Note: the PDK is modified. The flow below ran on IHP SG13G2 with a modified .lib file, in which the cells' delays, pin capacitances and power were randomly rescaled. The results are therefore not those of the original IHP SG13G2. The other PDK files (.lef, .gds, wire RC) are unchanged.

===== config.mk =====
export PLATFORM = ihp-sg13g2
export DESIGN_NAME = unified_mem_arbiter
export DESIGN_NICKNAME = d
export VERILOG_FILES = /design/src/rtl/unified_mem_arb_pkg.sv /design/src/rtl/unified_mem_arbiter_pick.sv /design/src/rtl/unified_mem_arbiter.sv
export SDC_FILE = /design/constraint.sdc
export NUM_CORES = 1
export LEC_CHECK = 0
export ABC_AREA = 1
export BUFFER_PORTS_ARGS = -buffer_cell sg13g2_buf_2
export CORE_MARGIN = 24
export CORE_UTILIZATION = 53
export CTS_BUF_LIST = sg13g2_buf_4
export DETAILED_ROUTE_END_ITERATION = 10
export LIB_FILES = /design/modified/sg13g2_stdcell_typ_1p20V_25C.lib
export PLACE_DENSITY = 0.83
export SETUP_SLACK_MARGIN = 0.02
export SLEW_MARGIN = 30
export SYNTH_ARGS = -nofsm -noshare
export SYNTH_HDL_FRONTEND = slang
export SYNTH_SLANG_ARGS = --single-unit

===== constraint.sdc =====
create_clock -name clk -period 0.8 [get_ports clk]
set_clock_uncertainty 0.1 [all_clocks]
set_input_delay 0.12 -clock clk [delete_from_list [all_inputs] [get_ports clk]]
set_output_delay 0.12 -clock clk [all_outputs]
set_load 0.02 [all_outputs]

===== src/rtl/unified_mem_arb_pkg.sv =====
// -----------------------------------------------------------------------------
// unified_mem_arb_pkg
// Shared types and constants for the unified instruction/data memory arbiter.
//   arb_state_t : arbiter FSM states (IDLE, ISSUE, WAIT, RESP)
//   arb_owner_t : owner of the current transaction (OWN_I=0, OWN_D=1)
//   LAT_CNT_W   : width of the memory latency counter
//   STREAK_W    : width of the consecutive-data-grant streak counter
// -----------------------------------------------------------------------------
package unified_mem_arb_pkg;

    typedef enum logic [1:0] {
        IDLE  = 2'd0,
        ISSUE = 2'd1,
        WAIT  = 2'd2,
        RESP  = 2'd3
    } arb_state_t;

    typedef enum logic {
        OWN_I = 1'b0,
        OWN_D = 1'b1
    } arb_owner_t;

    localparam int LAT_CNT_W = 4;
    localparam int STREAK_W  = 4;

endpackage


===== src/rtl/unified_mem_arbiter_pick.sv =====
// -----------------------------------------------------------------------------
// mem_arb_pick
// Combinational grant selection for the unified memory arbiter.
// Ports:
//   i_ireq    : instruction fetch pending
//   i_dreq    : data access pending
//   i_starved : fetch has waited through the tolerated number of data grants
//   o_any     : some requester is pending
//   o_owner   : winner (data unless only fetch pends, or fetch is starved)
// -----------------------------------------------------------------------------
module mem_arb_pick
    import unified_mem_arb_pkg::*;
(
    input  logic       i_ireq,
    input  logic       i_dreq,
    input  logic       i_starved,
    output logic       o_any,
    output arb_owner_t o_owner
);

    assign o_any   = i_ireq | i_dreq;
    assign o_owner = (i_dreq && !(i_ireq && i_starved)) ? OWN_D : OWN_I;

endmodule


===== src/rtl/unified_mem_arbiter.sv =====
// -----------------------------------------------------------------------------
// unified_mem_arbiter
// Serialises instruction-fetch and data accesses onto one single-port memory
// with a fixed read latency. Each access runs IDLE -> ISSUE -> WAIT x MEM_LAT
// -> RESP and returns a one-cycle ack plus read data to its requester.
// Data has priority; with UNIFIED_MEM_ARB_FAIRNESS_EN defined, a streak
// counter forces a fetch grant after STARVE_MAX consecutive data grants made
// while a fetch was waiting.
// Ports:
//   clk, reset             : clock, synchronous active-low reset
//   i_req, i_addr          : fetch request / address
//   i_ack, i_rdata         : fetch complete pulse / fetched word
//   d_cs, d_r, d_w         : data chip-select, read, write (write wins)
//   d_addr, d_wdata        : data address / store data
//   d_ack, d_rdata         : data complete pulse / load data (0 on writes)
//   mem_en, mem_we         : memory strobe (one cycle) / write enable
//   mem_addr, mem_wdata    : memory address / write data (held ISSUE..RESP)
//   mem_rdata              : memory read data, valid MEM_LAT cycles after mem_en
//   busy                   : high whenever the FSM is not IDLE
// -----------------------------------------------------------------------------
module unified_mem_arbiter
    import unified_mem_arb_pkg::*;
#(
    parameter int ADDR_W     = 32,
    parameter int DATA_W     = 32,
    parameter int MEM_LAT    = 1,
    parameter int STARVE_MAX = 4
) (
    input  logic              clk,
    input  logic              reset,
    input  logic              i_req,
    input  logic [ADDR_W-1:0] i_addr,
    output logic              i_ack,
    output logic [DATA_W-1:0] i_rdata,
    input  logic              d_cs,
    input  logic              d_r,
    input  logic              d_w,
    input  logic [ADDR_W-1:0] d_addr,
    input  logic [DATA_W-1:0] d_wdata,
    output logic              d_ack,
    output logic [DATA_W-1:0] d_rdata,
    output logic              mem_en,
    output logic              mem_we,
    output logic [ADDR_W-1:0] mem_addr,
    output logic [DATA_W-1:0] mem_wdata,
    input  logic [DATA_W-1:0] mem_rdata,
    output logic              busy
);

    localparam logic [LAT_CNT_W-1:0] LAT_INIT   = LAT_CNT_W'(MEM_LAT);
    localparam logic [STREAK_W-1:0]  STARVE_LIM = STREAK_W'(STARVE_MAX);

    arb_state_t          r_state;
    arb_owner_t          r_owner;
    logic [LAT_CNT_W-1:0] r_cnt;
    logic                r_i_ack, r_d_ack, r_mem_en, r_mem_we, r_busy;
    logic [DATA_W-1:0]   r_i_rdata, r_d_rdata, r_mem_wdata;
    logic [ADDR_W-1:0]   r_mem_addr;

    logic                w_d_req, w_any, w_starved;
    logic [STREAK_W-1:0] w_streak;
    arb_owner_t          w_owner;

    assign w_d_req = d_cs & (d_r | d_w);

`ifdef UNIFIED_MEM_ARB_FAIRNESS_EN
    logic [STREAK_W-1:0] r_streak;

    // Counts data grants that overtook a waiting fetch; any fetch grant, or a
    // data grant with no fetch waiting, ends the streak.
    always_ff @(posedge clk) begin
        if (!reset) begin
            r_streak <= '0;
        end else if (r_state == IDLE && w_any) begin
            if (w_owner == OWN_D && i_req) r_streak <= r_streak + 1'b1;
            else                           r_streak <= '0;
        end
    end
    assign w_streak = r_streak;
`else
    // Strict data priority: the streak is pinned at zero, which never matches
    // a legal STARVE_MAX, so the guard folds away.
    assign w_streak = '0;
`endif

    assign w_starved = (w_streak == STARVE_LIM);

    mem_arb_pick u_pick (
        .i_ireq    (i_req),
        .i_dreq    (w_d_req),
        .i_starved (w_starved),
        .o_any     (w_any),
        .o_owner   (w_owner)
    );

    always_ff @(posedge clk) begin
        if (!reset) begin
            r_state     <= IDLE;
            r_owner     <= OWN_I;
            r_cnt       <= '0;
            r_i_ack     <= 1'b0;
            r_d_ack     <= 1'b0;
            r_i_rdata   <= '0;
            r_d_rdata   <= '0;
            r_mem_en    <= 1'b0;
            r_mem_we    <= 1'b0;
            r_mem_addr  <= '0;
            r_mem_wdata <= '0;
            r_busy      <= 1'b0;
        end else begin
            r_mem_en <= 1'b0;
            r_i_ack  <= 1'b0;
            r_d_ack  <= 1'b0;
            case (r_state)
                IDLE: begin
                    if (w_any) begin
                        r_state  <= ISSUE;
                        r_owner  <= w_owner;
                        r_mem_en <= 1'b1;
                        r_busy   <= 1'b1;
                        if (w_owner == OWN_D) begin
                            r_mem_addr  <= d_addr;
                            r_mem_we    <= d_w;
                            r_mem_wdata <= d_wdata;
                        end else begin
                            r_mem_addr  <= i_addr;
                            r_mem_we    <= 1'b0;
                            r_mem_wdata <= '0;
                        end
                    end
                end
                ISSUE: begin
                    r_cnt   <= LAT_INIT;
                    r_state <= WAIT;
                end
                WAIT: begin
                    r_cnt <= r_cnt - 1'b1;
                    // Counter hits zero on this edge: mem_rdata is valid now.
                    if (r_cnt == LAT_CNT_W'(1)) begin
                        r_state <= RESP;
                        if (r_owner == OWN_D) begin
                            r_d_ack   <= 1'b1;
                            r_d_rdata <= r_mem_we ? '0 : mem_rdata;
                        end else begin
                            r_i_ack   <= 1'b1;
                            r_i_rdata <= mem_rdata;
                        end
                    end
                end
                RESP: begin
                    r_state     <= IDLE;
                    r_busy      <= 1'b0;
                    r_mem_addr  <= '0;
                    r_mem_we    <= 1'b0;
                    r_mem_wdata <= '0;
                    r_i_rdata   <= '0;
                    r_d_rdata   <= '0;
                end
                default: r_state <= IDLE;
            endcase
        end
    end

    assign i_ack     = r_i_ack;
    assign i_rdata   = r_i_rdata;
    assign d_ack     = r_d_ack;
    assign d_rdata   = r_d_rdata;
    assign mem_en    = r_mem_en;
    assign mem_we    = r_mem_we;
    assign mem_addr  = r_mem_addr;
    assign mem_wdata = r_mem_wdata;
    assign busy      = r_busy;

endmodule


===== ihp-sg13g2_excerpts/config.mk =====
# Excerpt of ihp-sg13g2/config.mk
# The design's config.mk overrides what is set with ?=.
export DONT_USE_CELLS += \
sg13g2_lgcp_1 \
sg13g2_sighold \
sg13g2_slgcp_1 \
sg13g2_dfrbp_2
export IO_PLACER_V ?= Metal2
export IO_PLACER_H ?= Metal3
export MIN_ROUTING_LAYER    ?= Metal2
export MAX_ROUTING_LAYER    ?= Metal5

===== ihp-sg13g2_excerpts/tech.lef =====
# Excerpt of ihp-sg13g2/lef/sg13g2_tech.lef
LAYER Metal1
  TYPE ROUTING ;
  DIRECTION HORIZONTAL ;
  PITCH 0.42 ;
  WIDTH 0.16 ;
END Metal1
LAYER Metal2
  TYPE ROUTING ;
  DIRECTION VERTICAL ;
  PITCH 0.48 ;
  WIDTH 0.20 ;
END Metal2
LAYER Metal3
  TYPE ROUTING ;
  DIRECTION HORIZONTAL ;
  PITCH 0.42 ;
  WIDTH 0.20 ;
END Metal3
LAYER Metal4
  TYPE ROUTING ;
  DIRECTION VERTICAL ;
  PITCH 0.48 ;
  WIDTH 0.20 ;
END Metal4
LAYER Metal5
  TYPE ROUTING ;
  DIRECTION HORIZONTAL ;
  PITCH 0.42 ;
  WIDTH 0.20 ;
END Metal5
# Excerpt of ihp-sg13g2/lef/sg13g2_stdcell.lef
SITE CoreSite
  CLASS CORE ;
  SIZE 0.48 BY 3.78 ;
END CoreSite

===== ihp-sg13g2_excerpts/setRC.tcl =====
# Excerpt of ihp-sg13g2/setRC.tcl
# Resistance in kohm and capacitance in pF, per um of wire. Final timing uses extracted values instead.
set_layer_rc -layer Metal2 -resistance 2.53519E-03 -capacitance 1.69121E-04
set_layer_rc -layer Metal3 -resistance 1.54329E-03 -capacitance 1.82832E-04
set_layer_rc -layer Metal4 -resistance 6.31424E-04 -capacitance 1.66454E-04
set_layer_rc -layer Metal5 -resistance 6.84051E-04 -capacitance 8.57431E-05
set_wire_rc -signal -resistance 2.07259E-03 -capacitance 1.73072E-04
set_wire_rc -clock -resistance 2.48603E-03 -capacitance 1.44812E-04

===== ihp-sg13g2_excerpts/modified/cells.lib =====
/* Modified .lib (not the original IHP SG13G2 values) */
/* Excerpt of the modified library that the flow read. It holds, for a selection of cell families,
   the type with the most total area after synthesis (run 1). It also covers part of the worst setup
   path after layout (run 1). Delay tables are given for some arcs of that path, cut to the rows and
   columns near its slews and loads. Of an arc's conditions, only those that set its delay on the
   path are kept. The other tables are samples, cut to their first index points. Everything else is
   left out. */
/* /design/modified/sg13g2_stdcell_typ_1p20V_25C.lib (modified) */
library (sg13g2_stdcell_typ_1p20V_25C) {
  delay_model : table_lookup;
  capacitive_load_unit (1,pf);
  leakage_power_unit : "1pW";
  time_unit : "1ns";
  voltage_unit : "1V";
  nom_voltage : 1.2;
  power_lut_template (POWER_7x7ds1) {
    variable_1 : input_transition_time;
    variable_2 : total_output_net_capacitance;
  }
  lu_table_template (TIMING_DELAY_7x7ds1) {
    variable_1 : input_net_transition;
    variable_2 : total_output_net_capacitance;
  }
  power_lut_template (passive_POWER_7x1ds1) {
    variable_1 : input_transition_time;
  }
  cell (sg13g2_a21oi_1) {
    area : 9.072;
    cell_leakage_power : 87.0025;
    pin (Y) {
      direction : "output";
      function : "!((A1*A2)+B1)";
      max_capacitance : 0.3;
      timing () {
        related_pin : "B1";
        timing_sense : negative_unate;
        timing_type : combinational;
        when : "(A1 * !A2)";
        cell_rise (TIMING_DELAY_7x7ds1) {
          index_1 ("0.0186, 0.0966");
          index_2 ("0.001, 0.0234, 0.039");
          values ( \
            "0.0252235, 0.101393, 0.153022", \
            "0.0407403, 0.121478, 0.173249" \
          );
        }
      }
    }
    pin (A1) {
      direction : "input";
      capacitance : 0.00421949;
    }
    pin (A2) {
      direction : "input";
      capacitance : 0.00426929;
    }
    pin (B1) {
      direction : "input";
      capacitance : 0.00402961;
    }
  }
  cell (sg13g2_buf_1) {
    area : 7.2576;
    pin (X) {
      direction : "output";
      function : "A";
      max_capacitance : 0.3;
      timing () {
        related_pin : "A";
        timing_sense : positive_unate;
        timing_type : combinational;
        cell_rise (TIMING_DELAY_7x7ds1) {
          index_1 ("0.0186, 0.0966");
          index_2 ("0.0234, 0.039");
          values ( \
            "0.0703421, 0.0969235", \
            "0.0910291, 0.117654" \
          );
        }
      }
    }
    pin (A) {
      direction : "input";
      capacitance : 0.0028066;
    }
  }
  cell (sg13g2_buf_2) {
    area : 9.072;
    pin (X) {
      direction : "output";
      function : "A";
      max_capacitance : 0.6;
      timing () {
        related_pin : "A";
        timing_sense : positive_unate;
        timing_type : combinational;
        cell_rise (TIMING_DELAY_7x7ds1) {
          index_1 ("0.0186, 0.0966");
          index_2 ("0.001, 0.0468, 0.078");
          values ( \
            "0.0342017, 0.0769832, 0.10368", \
            "0.0570401, 0.100481, 0.127148" \
          );
        }
      }
    }
    pin (A) {
      direction : "input";
      capacitance : 0.00324788;
    }
  }
  cell (sg13g2_buf_8) {
    area : 23.5872;
    cell_leakage_power : 311.711;
    pin (X) {
      direction : "output";
      function : "A";
      max_capacitance : 2.4;
      internal_power () {
        related_pin : "A";
        rise_power (POWER_7x7ds1) {
          index_1 ("0.0186, 0.0966");
          index_2 ("0.001, 0.1872");
          values ( \
            "0.0376441, 0.0419494", \
            "0.0369026, 0.0398817" \
          );
        }
      }
    }
    pin (A) {
      direction : "input";
      capacitance : 0.0106216;
    }
  }
  cell (sg13g2_dfrbpq_1) {
    area : 48.9888;
    cell_leakage_power : 193.996;
    pin (Q) {
      direction : "output";
      function : "IQ";
      max_capacitance : 0.3;
      timing () {
        related_pin : "CLK";
        timing_sense : non_unate;
        timing_type : rising_edge;
        cell_rise (TIMING_DELAY_7x7ds1) {
          index_1 ("0.0186, 0.0966, 0.174");
          index_2 ("0.001, 0.0234, 0.039");
          values ( \
            "0.0984766, 0.13958, 0.166869", \
            "0.122146, 0.163612, 0.190974", \
            "0.138318, 0.179707, 0.207063" \
          );
        }
      }
    }
    pin (CLK) {
      direction : "input";
      capacitance : 0.00412682;
      internal_power () {
        rise_power (passive_POWER_7x1ds1) {
          index_1 ("0.0186, 0.0966");
          values ( \
            "0.0114887, 0.0110869" \
          );
        }
      }
    }
    pin (D) {
      direction : "input";
      capacitance : 0.00211523;
    }
    pin (RESET_B) {
      direction : "input";
      capacitance : 0.00757912;
    }
    ff (IQ,IQN) {
      clear : "RESET_B'";
      clocked_on : "CLK";
      next_state : "D";
    }
  }
  cell (sg13g2_dlygate4sd3_1) {
    area : 16.3296;
    pin (X) {
      direction : "output";
      function : "A";
      max_capacitance : 0.3;
      timing () {
        related_pin : "A";
        timing_sense : positive_unate;
        timing_type : combinational;
        cell_rise (TIMING_DELAY_7x7ds1) {
          index_1 ("0.0186, 0.0966");
          index_2 ("0.001, 0.0234");
          values ( \
            "0.210481, 0.258003", \
            "0.235258, 0.282803" \
          );
        }
      }
    }
    pin (A) {
      direction : "input";
      capacitance : 0.00186217;
    }
  }
  cell (sg13g2_inv_1) {
    area : 5.4432;
    cell_leakage_power : 51.6626;
    pin (Y) {
      direction : "output";
      function : "!(A)";
      max_capacitance : 0.3;
      timing () {
        related_pin : "A";
        timing_sense : negative_unate;
        timing_type : combinational;
        cell_rise (TIMING_DELAY_7x7ds1) {
          index_1 ("0.0186, 0.0966, 0.174");
          index_2 ("0.001, 0.0234");
          values ( \
            "0.0133671, 0.055183", \
            "0.0258917, 0.0827964", \
            "0.0321485, 0.10467" \
          );
        }
      }
    }
    pin (A) {
      direction : "input";
      capacitance : 0.00381371;
    }
  }
  cell (sg13g2_nand2_1) {
    area : 7.2576;
    cell_leakage_power : 49.5598;
    pin (Y) {
      direction : "output";
      function : "!(A*B)";
      max_capacitance : 0.3;
      timing () {
        related_pin : "A";
        timing_sense : negative_unate;
        timing_type : combinational;
        cell_rise (TIMING_DELAY_7x7ds1) {
          index_1 ("0.0186, 0.0966");
          index_2 ("0.001, 0.0234, 0.039");
          values ( \
            "0.0184016, 0.0703568, 0.105378", \
            "0.0354015, 0.104906, 0.141176" \
          );
        }
      }
    }
    pin (A) {
      direction : "input";
      capacitance : 0.00300137;
    }
    pin (B) {
      direction : "input";
      capacitance : 0.00309724;
    }
  }
  cell (sg13g2_nor2_1) {
    area : 7.2576;
    cell_leakage_power : 58.0465;
    pin (Y) {
      direction : "output";
      function : "!(A+B)";
      max_capacitance : 0.3;
      internal_power () {
        related_pin : "B";
        rise_power (POWER_7x7ds1) {
          index_1 ("0.0186, 0.0966");
          index_2 ("0.001, 0.0234");
          values ( \
            "0.00281261, 0.00333868", \
            "0.00270757, 0.00301975" \
          );
        }
      }
    }
    pin (A) {
      direction : "input";
      capacitance : 0.00307109;
    }
    pin (B) {
      direction : "input";
      capacitance : 0.00294825;
    }
  }
  cell (sg13g2_nor2b_2) {
    area : 12.7008;
    pin (Y) {
      direction : "output";
      function : "!(A+!B_N)";
      max_capacitance : 0.6;
      timing () {
        related_pin : "A";
        timing_sense : negative_unate;
        timing_type : combinational;
        cell_rise (TIMING_DELAY_7x7ds1) {
          index_1 ("0.0186, 0.0966, 0.174");
          index_2 ("0.001, 0.0468, 0.078");
          values ( \
            "0.0159754, 0.0867974, 0.133688", \
            "0.0266788, 0.105166, 0.15213", \
            "0.0320857, 0.122627, 0.17026" \
          );
        }
      }
    }
    pin (A) {
      direction : "input";
      capacitance : 0.00572837;
    }
    pin (B_N) {
      direction : "input";
      capacitance : 0.00270727;
    }
  }
  cell (sg13g2_nor3_1) {
    area : 9.072;
    pin (Y) {
      direction : "output";
      function : "!(A+B+C)";
      max_capacitance : 0.3;
      timing () {
        related_pin : "C";
        timing_sense : negative_unate;
        timing_type : combinational;
        cell_rise (TIMING_DELAY_7x7ds1) {
          index_1 ("0.0186, 0.0966");
          index_2 ("0.001, 0.0234");
          values ( \
            "0.0285844, 0.13307", \
            "0.0415626, 0.148366" \
          );
        }
      }
    }
    pin (A) {
      direction : "input";
      capacitance : 0.00304109;
    }
    pin (B) {
      direction : "input";
      capacitance : 0.00305248;
    }
    pin (C) {
      direction : "input";
      capacitance : 0.00292775;
    }
  }
  cell (sg13g2_o21ai_1) {
    area : 9.072;
    cell_leakage_power : 51.9224;
    pin (Y) {
      direction : "output";
      function : "!((A1+A2)*B1)";
      max_capacitance : 0.3;
      timing () {
        related_pin : "A1";
        timing_sense : negative_unate;
        timing_type : combinational;
        cell_rise (TIMING_DELAY_7x7ds1) {
          index_1 ("0.0186, 0.0966, 0.174");
          index_2 ("0.001, 0.0234, 0.039");
          values ( \
            "0.035426, 0.118522, 0.175422", \
            "0.0505346, 0.135697, 0.192746", \
            "0.0603585, 0.150395, 0.207653" \
          );
        }
      }
    }
    pin (A1) {
      direction : "input";
      capacitance : 0.00472017;
    }
    pin (A2) {
      direction : "input";
      capacitance : 0.00467684;
    }
    pin (B1) {
      direction : "input";
      capacitance : 0.00449348;
    }
  }
  cell (sg13g2_tiehi) {
    area : 7.2576;
    cell_leakage_power : 41.8076;
    pin (L_HI) {
      direction : "output";
      function : "1";
    }
  }
}

# results with the modified .lib
# Use of the excerpt's cells after synthesis (run 1)
# cell n area_um2
set synth_cells_by_type {}
lappend synth_cells_by_type {dfrbpq_1 140 6858.4}
lappend synth_cells_by_type {nor2_1 249 1807.1}
lappend synth_cells_by_type {nor3_1 132 1197.5}
lappend synth_cells_by_type {buf_8 17 401.0}
lappend synth_cells_by_type {inv_1 66 359.3}
lappend synth_cells_by_type {nand2_1 40 290.3}
lappend synth_cells_by_type {a21oi_1 28 254.0}
lappend synth_cells_by_type {buf_2 21 190.5}
lappend synth_cells_by_type {buf_1 21 152.4}
lappend synth_cells_by_type {nor2b_2 3 38.1}
lappend synth_cells_by_type {o21ai_1 2 18.1}
lappend synth_cells_by_type {tiehi 1 7.3}
lappend synth_cells_by_type {{types not in the excerpt (10)} 169 2072.0}
lappend synth_cells_by_type {total 889 13646.1}

# Slew, load and delay along the final worst setup path (run 1)
# With extracted wires. A load is pins plus wire; the timer also models wire resistance, so a delay can differ from the table's value at that load.
dict set report layout_launch {
  path_type {input to register}
  port_arrival_ns 0.1200
}
# cell pins edge_in_out input_wire_delay_ns input_transition_ns fanout load_pF cell_delay_ns out_arrival_ns
set layout_path_arcs {}
lappend layout_path_arcs {buf_2 {A -> X} {rise -> rise} 0.0001 0.0003 2 0.0116 0.0386 0.1587}
lappend layout_path_arcs {nor2_2 {B -> Y} {rise -> fall} 0.0002 0.0205 5 0.0329 0.0304 0.1893}
lappend layout_path_arcs {nor2b_2 {A -> Y} {fall -> rise} 0.0008 0.0305 6 0.0302 0.0631 0.2532}
lappend layout_path_arcs {buf_2 {A -> X} {rise -> rise} 0.0002 0.0721 8 0.0475 0.0927 0.3461}
lappend layout_path_arcs {buf_1 {A -> X} {rise -> rise} 0.0019 0.0632 5 0.0338 0.0994 0.4474}
lappend layout_path_arcs {nor2_1 {B -> Y} {rise -> fall} 0.0005 0.0874 1 0.0130 0.0415 0.4895}
lappend layout_path_arcs {a21oi_1 {B1 -> Y} {fall -> rise} 0.0003 0.0309 1 0.0066 0.0467 0.5364}
lappend layout_path_arcs {dlygate4sd3_1 {A -> X} {rise -> rise} 0.0001 0.0463 1 0.0055 0.2288 0.7654}
lappend layout_path_arcs {nor2_1 {B -> Y} {rise -> fall} 0.0001 0.0264 1 0.0044 0.0168 0.7822}
lappend layout_path_arcs {nor3_1 {C -> Y} {fall -> rise} 0.0000 0.0167 1 0.0050 0.0468 0.8291}
dict set report layout_path_end {
  t_arrival_ns 0.8292
  required_time_ns 0.8569
  slack_ns 0.0278
}

# results with the modified .lib
==> qor.yml, run 1 <==
place_congestion: 0.600
synth-seq-area-share_pct: 50.3
via_count: 8526
routed_wirelength_mm: 43.7
critPathLaunchType: "primary input"
antenna_found_initial: 0
violations: "fanout limit"
rsz0062_at_grt: "true"
synthCells: 889
placed_area_mm2: 0.0173
avgRoutedWirePerCell_um: 28.2
yosys.area_share.simple_pct: 38.5
overflow: 0
ys_types: 22
metal2Wirelength_mm: 23.3
worstReg2RegStart: "r_owner$_SDFFE_PN0P_"
clock_path_buffers: 3
hold_viol_final: 0
worst_hold_path.num_cells: 6
synth-warning-count: 1
power_leakage_uw: 0.262
path_buf_inv: 4
viasPerCell: 5.50
synth_largest_area_cell: "dfrbpq_1"
setup.worst_path.end_class: "flop"
max_freq_ghz: 1.29
drt-initial-drc-count: 709
initial_core_util_pct: 54.9
grt_pass1_wl_mm: 63.1
cap_violations: 0
ys_ff_latch: 140
die_h_um: 208
postSynthAreaPerCell_um2: 15.3
synth_commonest_cells: "nor2_1 (249), dfrbpq_1 (140), nor3_1 (132)"
synth_compound_area_share_pct: 2.10
r2r-end: "i_rdata[24]$_SDFFE_PN0P_"
drc_errors: 0
muxShareOfSynthArea_pct: 0
worst_pin_slew_ns: 0.158
cp.arrival_ns: 0.83
synthFlopType: "dfrbpq_1"
num_io_pins: 267
synth_comb_area_leader: "simple AND/OR/NAND/NOR gates"
cts_inserted_buffers: 49
setup_violations: 0
cellPowerDensity_mw_per_mm2: 1040
hold-path-endpoint: "busy$_SDFFE_PN0P_"
outcome: "complete, but fails checks"
die_w_um: 208
area_growth_pct: 50.9
hpwl_mm: 27.6
port_buffers: 266
htree_levels: 5
nNetsFinal: 1675
timing.critical_path.cells: "buf_2 > nor2_2 > nor2b_2 > buf_2 > buf_1 > nor2_1 > a21oi_1 > dlygate4sd3_1 > nor2_1 > nor3_1"
critPathMaxStageDelay_ns: 0.23
fin_crit_sh_pct: 96.5
drtPass1Iterations: 5
design_area_mm2: 0.0206
grtUsageTotal_pct: 13.0
cts-root-buf: "buf_4"
r2r_cells: 9
num_rows: 41
ant_nets: 0
cts_sinks: 140
fanout_violations: 1
grt_max_degree: 17
critPathMaxFanout: 8
post-synth-top-count-cell: "nor2_1"
crit_type: "primary input to flop"
netlist_area_mm2: 0.0136
power_uw: 21500
crit_required_ns: 0.86
wl_metal4_mm: 3.59
synth-xor-area-share_pct: 0
diodes: 0
min_from: "d_cs"
slowest_stage: "dlygate4sd3_1"
drive_gt1_share_pct: 30.8
grt_pass1_vias: 8417
synth.top_cells.by_area: "dfrbpq_1 (50%), nor2_1 (13%), nor3_1 (8.8%), nor3_2 (7.9%), nor2b_1 (5.3%)"
cts.reportedPaths.clkPinSlew_ns: 0.03
die_area_mm2: 0.0435
cts_tree: "built"
rrSetupSlack_ns: 0.04
drv_slew: 0
maxSlewHeadroom_pct: 93.7
ir_worst_vdd_mv: 17.0
wl_metal3_mm: 16.8
taps: 0
clkLatencyLatePin_ns: 0.24
period_needed_ns: 0.772
core_area_mm2: 0.0248
synth_top_area_share_pct: 50.3
min_path_type: "primary input to flop"
critical_path.top_delay_family: "buffers and inverters"
-- through the flow --
step | setup WS [ns] | hold slack, ns | std cells | TNS, ns | utilization, %
6_report | 0.0278 | 0.0240 | 1551 | 0 | 82.9
5_1_grt | -0.00642 | 0.0174 | 1551 | -0.0141 | 82.9
4_1_cts | 0.0205 | 0.0303 | 1540 | 0 | 82.1
3_5_place_dp | 0.0242 | 0.0631 | 1341 | 0 | 69.6
3_3_place_gp | 0.0608 | 0.0622 | 1340 | 0 | 69.5
2_1_floorplan | 0.153 | 0.0524 | 1028 | 0 | -
-- worst register-to-register path, stage by stage, from the launching register on --
cell and delay, ns:
dfrbpq_1 0.13, inv_1 0.04, o21ai_1 0.10, buf_1 0.06, buf_1 0.04, nor2_2 0.02, buf_2 0.05, buf_4 0.06
nor2_1 0.06, nor3_2 0.02
-- cell usage in the layout, fill, tap and decap left out --
cell	netlist	final
o21ai_1	2	2
inv_2	3	4
nor2b_2	3	3
nor2b_1	79	79
inv_1	66	65
buf_2	21	299
buf_8	17	11
nor2_1	249	243
inv_4	1	1
nor2_2	9	15
dfrbpq_2	0	3
nor3_2	66	67
nand2_1	40	39
tiehi	1	140
nand3_1	1	1
dlygate4sd3_1	0	135
nor3_1	132	131
nand2_2	0	1
a21oi_1	28	28
nand4_1	1	1
a21oi_2	1	1
buf_1	21	72
buf_4	7	72
dfrbpq_1	140	137
nor4_1	1	1
-- flip-flops by register name, summed over array words and instances, names as in the netlist --
signal	cells
d_rdata	32
busy	1
r_cnt	4
r_owner	1
mem_wdata	32
i_ack	1
mem_we	1
mem_addr	32
i_rdata	32
mem_en	1
d_ack	1
r_state	2
-- worst max-delay path by stage --
stage | startpoint | to | slack (ns) | cells past startpoint
finish | d_w | mem_addr[8]$_SDFFE_PN0P_ | 0.03 | 10
global route | r_owner$_SDFFE_PN0P_ | i_rdata[24]$_SDFFE_PN0P_ | -0.006 | 9
CTS | r_state[0]$_SDFFE_PN0P_ | busy$_SDFFE_PN0P_ | 0.02 | 7
detailed placement | r_owner$_SDFFE_PN0P_ | i_rdata[12]$_SDFFE_PN0P_ | 0.02 | 8
global placement | r_state[0]$_SDFFE_PN0P_ | mem_wdata[8]$_SDFFE_PN0P_ | 0.06 | 7
floorplan | r_state[1]$_SDFFE_PN0P_ | i_rdata[30]$_SDFFE_PN0P_ | 0.15 | 8
-- kinds of logic (layout without fill, tap and decap cells) --
group,count (synthesis),after routing
and+or+nand+nor,581,581
buffers and inverters,136,659
AOI/OAI and AO/OA,31,31
other,1,140
DFF,140,140
-- layout make-up --
cell class	count	area, um^2
clock buffers	61	885
fillers	879	4250
inverters	70	394
multi-input cells	612	5580
flip-flops and latches	140	6860
tie cells	140	1020
repair buffers	528	5860
-- repair_timing --
item / CTS / global route
endpoints found under the hold margin: 134 / 1
resized for setup: 2 / 26
hold buffers: 135 / 1
pin swaps: 1 / 5
endpoints found under the setup margin: 5 / 108
setup buffers: 3 / 11
-- power by group --
part	switching (uW)	total [uW]	internal [uW]
Sequential	348	11300	11000
Clock	2430	5270	2850
Combinational	2680	4910	2230
Total	5460	21500	16100
-- per-layer routing --
metal / global-route usage, % / vias to the layer above / part of all wire (%)
Metal1: - / 4103 / -
Metal2: 34.2 / 3951 / 53
Metal3: 17.7 / 470 / 38
Metal4: 2.03 / 2 / 8.2
Metal5: 0 / - / 0.043
Note: power is estimated with default switching activity, not from simulation.
==> inputs of run 2 (changes only) <==
CORE_UTILIZATION = 57   (was 53)
MAX_ROUTING_LAYER = Metal4   (was not set)
PLACE_DENSITY = 0.89   (was 0.83)
clock period = 0.9 ns   (was 0.8 ns; I/O delays follow)
# results with the modified .lib
==> run 2 against run 1 <==
The flow still finishes with violations (fanout limit). Combinational power is 13% lower. Clock power is 9.5% lower. Register-to-register slack better by 0.02 ns. Routed wire length is 2.7% higher. Die area is 5.4% lower. Core utilization is 4.2 points higher. Hold slack better by 0.047 ns. Sequential share of layout area is 0.37 points higher. Sequential power is 11% lower. Power is 11% lower. Final area is 1.2% lower. Count of clock-buffer cells in the layout stayed put. Largest cell class unchanged. Largest power group unchanged. Highest routed layer is now Metal4.
==> qor.yml, run 2 (synthesized netlist as in run 1, its figures left out) <==
clock_path_buffers: 3  # unchanged
layout_commonest_cell: "buf_2"  # unchanged
power_leakage_uw: 0.214  # was 0.262 uW
min_path_type: "primary input to flop"  # unchanged
hold_viol_final: 0  # unchanged
cts_inserted_buffers: 49  # unchanged
grt-busiest-layer: "Metal2"  # unchanged
seq_area_mm2: 0.00686  # about the same
area_growth_pct: 49.2  # was 50.9%
cellPowerDensity_mw_per_mm2: 938  # was 1040 mW/mm^2
cap_violations: 0  # unchanged
setup_violations: 0  # unchanged
taps: 0  # unchanged
die_h_um: 203  # was 208 um
drv_slew: 0  # unchanged
crit_required_ns: 0.97  # was 0.86 ns
period_needed_ns: 0.889
fin_crit_sh_pct: 98.7
tns_ns: 0  # unchanged
grt_max_degree: 17  # unchanged
maxSlewHeadroom_pct: 92.0  # was 93.7%
grt_pass1_vias: 8549  # was 8417
multiInputGateArea_mm2: 0.00556  # was 0.00558 mm^2
drc_errors: 0  # unchanged
min_from: "d_w"  # was d_cs
metal4_usage_pct: 1.52  # was 2.03%
hpwl_mm: 27.1  # was 27.6 mm
setup.worst_path.end_class: "flop"  # unchanged
core_area_mm2: 0.0234  # was 0.0248 mm^2
violations: "fanout limit"  # unchanged
worst_pin_slew_ns: 0.200  # was 0.158 ns
wl_metal3_mm: 17.4  # was 16.8 mm
cts.reportedPaths.clkPinSlew_ns: 0.03  # about the same
viasPerCell: 5.71  # was 5.50
outcome: "complete, but fails checks"  # unchanged
via_count: 8803  # was 8526
metal2Wirelength_mm: 23.6  # was 23.3 mm
critPathMaxFanout: 3  # was 8
grtUsagemetal2_pct: 38.7  # was 34.2%
antenna_found_initial: 0  # unchanged
grt_pass1_wl_mm: 66.4  # was 63.1 mm
drt-initial-drc-count: 872  # was 709
avgRoutedWirePerCell_um: 29.2  # was 28.2 um
cp.arrival_ns: 0.96  # was 0.83 ns
die_w_um: 203  # was 208 um
die_area_mm2: 0.0411  # was 0.0435 mm^2
cts-root-buf: "buf_4"  # unchanged
diodes: 0  # unchanged
port_buffers: 266  # unchanged
initial_core_util_pct: 58.4  # was 54.9%
clkLatencyLatePin_ns: 0.24  # about the same
htree_levels: 5  # unchanged
grtUsageTotal_pct: 19.8  # was 13.0%
cp-startpoint: "i_req"  # was d_w
final_cell_mix: "buf_2 (281), nor2_1 (248), dfrbpq_1 (140), tiehi (140), dlygate4sd3_1 (136)"  # was buf_2 (299), nor2_1 (243), tiehi (140)
worst_hold_path.num_cells: 7  # was 6
wl_metal4_mm: 3.93  # was 3.59 mm
drive_gt1_share_pct: 28.4  # was 30.8%
r2r_cells: 6  # was 9
nNetsFinal: 1665  # was 1675
ant_nets: 0  # unchanged
cts_sinks: 140  # unchanged
num_rows: 40  # was 41
grt_use_metal3_pct: 19.2  # was 17.7%
crit_type: "primary input to flop"  # unchanged
critPathLaunchType: "primary input"  # unchanged
fanout_violations: 1  # unchanged
routed_wirelength_mm: 44.9  # was 43.7 mm
drtPass1Iterations: 5  # unchanged
worstReg2RegStart: "r_owner$_SDFFE_PN0P_"  # unchanged
num_io_pins: 267  # unchanged
place_congestion: 0.746  # was 0.600
fillerInstances: 696  # was 879
hold_ws_ns: 0.0714  # was 0.0240 ns
cts_tree: "built"  # unchanged
overflow: 0  # unchanged
ir_worst_vdd_mv: 23.0  # was 17.0 mV
max_freq_ghz: 1.13
rsz0062_at_grt: "false"  # was true
run 2: cell count changes in the layout (fill, tap and decap cells not counted), moves of 3 or more:
| cell | change |
|---|---|
| dfrbpq_1 | +3 |
| buf_8 | -3 |
| buf_4 | -10 |
| nor2_2 | -5 |
| nor2_1 | +5 |
| buf_1 | +20 |
| buf_2 | -18 |
| dfrbpq_2 | -3 |
run 2: where the power goes:
part / switching (uW) / total (uW) / internal (uW)
clock: 2240 / 4770 / 2530
sequential: 323 / 10100 / 9750
combinational: 2370 / 4250 / 1880
total: 4940 / 19100 / 14200
run 2: metal layers:
layer / part of all wire [%] / vias up
Metal5: 0 / -
Metal4: 8.7 / 0
Metal3: 39 / 563
Metal2: 53 / 4152
Metal1: - / 4088
run 2: path summary, 6_finish.rpt:
check,end,slack (ns)
max,mem_en$_SDFF_PN0_,0.01
min,r_owner$_SDFFE_PN0P_,0.07
max reg2reg,i_rdata[25]$_SDFFE_PN0P_,0.06
min reg2reg,d_rdata[28]$_SDFFE_PN0P_,0.08
run 2: layout make-up:
| class | count | share of cell area (%) |
|---|---|---|
| flip-flops and latches | 140 | 33.7 |
| repair buffers | 518 | 27.7 |
| multi-input cells | 612 | 27.3 |
| tie cells | 140 | 4.99 |
| clock buffers | 61 | 4.35 |
| inverters | 70 | 1.93 |
run 2: critical path, stage by stage:
cell and delay, ns:
dlygate4sd3_1 0.23, buf_2 0.06, nor2_2 0.04, dlygate4sd3_1 0.23
nor2b_2 0.03, dlygate4sd3_1 0.23
run 2: repair_timing:
| action | in CTS | in global routing |
|---|---|---|
| setup buffers | 0 | 7 |
| hold endpoints to repair | 130 | 0 |
| setup endpoints to repair | 0 | 62 |
| hold buffers | 136 | 0 |
| gates resized for setup | 0 | 7 |
run 2: through the flow:
| stage | cells | power (uW) | cell area, um^2 | util (%) | setup slack, ns |
|---|---|---|---|---|---|
| 4_1_cts | 1534 | 18600 | 20200 | 86.6 | 0.0439 |
| 3_5_place_dp | 1337 | 13600 | 17100 | 73.3 | 0.0790 |
| 5_1_grt | 1541 | 19700 | 20400 | 87.1 | 0.0204 |
| 2_1_floorplan | 1028 | 12500 | 14700 | - | 0.243 |
| 6_report | 1541 | 19100 | 20400 | 87.1 | 0.0114 |
| 3_3_place_gp | 1337 | 13500 | 17100 | 73.3 | 0.108 |
==> inputs of run 3 (changes only) <==
RECOVER_POWER = 25   (was not set)
# results with the modified .lib
==> run 3 against run 2 <==
The run still ends with fanout limit unresolved. Die area is the same. Clock power is essentially flat. First-iteration DRC count shrank 8.6%. Critical path depth is the same. Largest cell class unchanged. Highest routed layer unchanged.
==> qor.yml, run 3 (synthesized netlist as in run 1, its figures left out) <==
grt_max_degree: 17  # unchanged
drtPass1Iterations: 5  # unchanged
swShare_pct: 26.0  # was 25.9%
fanout_violations: 1  # unchanged
htree_levels: 5  # unchanged
avgRoutedWirePerCell_um: 29.1  # was 29.2 um
port_buffers: 266  # unchanged
slowest_stage: "dlygate4sd3_1"  # unchanged
p_sw_uw: 4940  # about the same
num_rows: 40  # unchanged
drv_slew: 0  # unchanged
area_growth_pct: 48.3  # was 49.2%
cap_violations: 0  # unchanged
setup.worst_path.end_class: "flop"  # unchanged
cts.reportedPaths.clkPinSlew_ns: 0.03  # about the same
critical_path.top_delay_family: "buffers and inverters"  # unchanged
cp.arrival_ns: 0.96  # about the same
hpwl_mm: 27.1  # unchanged
num_io_pins: 267  # unchanged
ant_nets: 0  # unchanged
initial_core_util_pct: 58.4  # unchanged
crit_type: "primary input to flop"  # unchanged
nNetsFinal: 1665  # unchanged
period_needed_ns: 0.888  # was 0.889 ns
die_h_um: 203  # unchanged
grt_pass1_wl_mm: 66.4  # unchanged
outcome: "complete, but fails checks"  # unchanged
layout_commonest_cell: "nor2_1"  # was buf_2
antenna_found_initial: 0  # unchanged
cpMostUsedCell: "dlygate4sd3_1"  # unchanged
critPathMaxFanout: 3  # unchanged
drive_gt1_share_pct: 24.2  # was 28.4%
critPathMaxStageDelay_ns: 0.23  # about the same
core_area_mm2: 0.0234  # unchanged
drc_errors: 0  # unchanged
comb_power_share_pct: 22.0  # was 22.3%
cts_tree: "built"  # unchanged
diodes: 0  # unchanged
final_cell_mix: "nor2_1 (248), buf_2 (218), buf_1 (155)"  # was buf_2 (281), nor2_1 (248), dfrbpq_1 (140), tiehi (140), dlygate4sd3_1 (136)
via_count: 8866  # was 8803
rsz0062_at_grt: "false"  # unchanged
clkLatencyLatePin_ns: 0.24  # about the same
hold_viol_final: 0  # unchanged
min_path_type: "primary input to flop"  # unchanged
p_int_uw: 14100  # was 14200 uW
maxSlewHeadroom_pct: 91.6  # was 92.0%
setup_violations: 0  # unchanged
drt-initial-drc-count: 797  # was 872
worst_pin_slew_ns: 0.210  # was 0.200 ns
die_area_mm2: 0.0411  # unchanged
ir_worst_vdd_mv: 21.0  # was 23.0 mV
cts-root-buf: "buf_4"  # unchanged
path_buf_inv: 4  # unchanged
critPathLaunchType: "primary input"  # unchanged
routed_wirelength_mm: 44.8  # was 44.9 mm
pwr-share-clk_pct: 25.1  # was 25.0%
cts_inserted_buffers: 49  # unchanged
fin_util_pct: 86.6  # was 87.1%
clock_path_buffers: 3  # unchanged
cts_sinks: 140  # unchanged
grt_pass1_vias: 8549  # unchanged
timing.critical_path.cells: "dlygate4sd3_1 > buf_2 > nor2_2 > dlygate4sd3_1 > nor2b_2 > dlygate4sd3_1"  # unchanged
overflow: 0  # unchanged
cellPowerDensity_mw_per_mm2: 941  # was 938 mW/mm^2
die_w_um: 203  # unchanged
crit_required_ns: 0.97  # about the same
fin_crit_sh_pct: 98.6  # was 98.7%
tns_ns: 0  # unchanged
place_congestion: 0.746  # unchanged
viasPerCell: 5.75  # was 5.71
max_freq_ghz: 1.13  # about the same
power_leakage_uw: 0.214  # about the same
taps: 0  # unchanged
violations: "fanout limit"  # unchanged
grtUsageTotal_pct: 19.8  # unchanged
seq_power_share_pct: 52.9  # was 52.7%
run 3: cell types whose count changed in the layout (fill, tap and decap cells not counted):
| cell | change |
|---|---|
| buf_2 | -63 |
| buf_1 | +63 |
| inv_1 | +1 |
| inv_2 | -1 |
run 3: per-stage QoR:
step	cell area [um^2]	total power (uW)	std cells	hold slack, ns	setup slack [ns]
after global placement	17100	13500	1337	0.0620	0.108
after floorplan	14700	12500	1028	0.0524	0.243
after global routing	20200	19600	1541	0.0716	0.0204
final	20200	19000	1541	0.0701	0.0123
after CTS	20200	18600	1534	0.00556	0.0439
after detailed placement	17100	13600	1337	0.0671	0.0790
run 3: power groups by stage:
stage               logic [uW]  clock network, uW  registers (uW)
CTS                       3970               4650           10000
global placement          3430                  0           10100
floorplan                 2070                  0           10400
global route              4490               5060           10100
detailed placement        3510                  0           10100
finish                    4190               4780           10100
run 3: layout make-up:
type                       count  area [um^2]
sequential                   140         6860
clock buffer                  61          885
multi-input combinational    612         5560
tie                          140         1020
fill                         738         3130
inverter                      70          390
timing repair buffer         518         5530
run 3: repair_timing:
| action | CTS | global route |
|---|---|---|
| resized for setup | 0 | 7 |
| hold endpoints to repair | 130 | 0 |
| setup buffers | 0 | 7 |
| hold buffers | 136 | 0 |
| setup endpoints to repair | 0 | 62 |
run 3: final timing paths:
kind	from	end	cells after the start	slack, ns
max reg2reg	r_owner$_SDFFE_PN0P_	i_rdata[25]$_SDFFE_PN0P_	6	0.04
min	d_w	r_owner$_SDFFE_PN0P_	7	0.07
max	i_req	mem_en$_SDFF_PN0_	6	0.01
min reg2reg	d_rdata[28]$_SDFFE_PN0P_	d_rdata[28]$_SDFFE_PN0P_	2	0.08
run 3: worst register-to-register path: cells and delay by family, from the launching register on:
| kind | cells | stage delay, ns |
|---|---|---|
| AO/OA/AOI/OAI | 1 | 0.17 |
| buffers and inverters | 3 | 0.28 |
| flip-flops | 1 | 0.14 |
| AND/OR/NAND/NOR | 2 | 0.09 |
run 3: per-layer routing:
layer / routed length [um] / up-vias / global-route usage (%)
Metal5: 0 / - / -
Metal4: 4060 / 0 / 1.52
Metal3: 17300 / 602 / 19.2
Metal2: 23500 / 4175 / 38.7
Metal1: - / 4089 / -
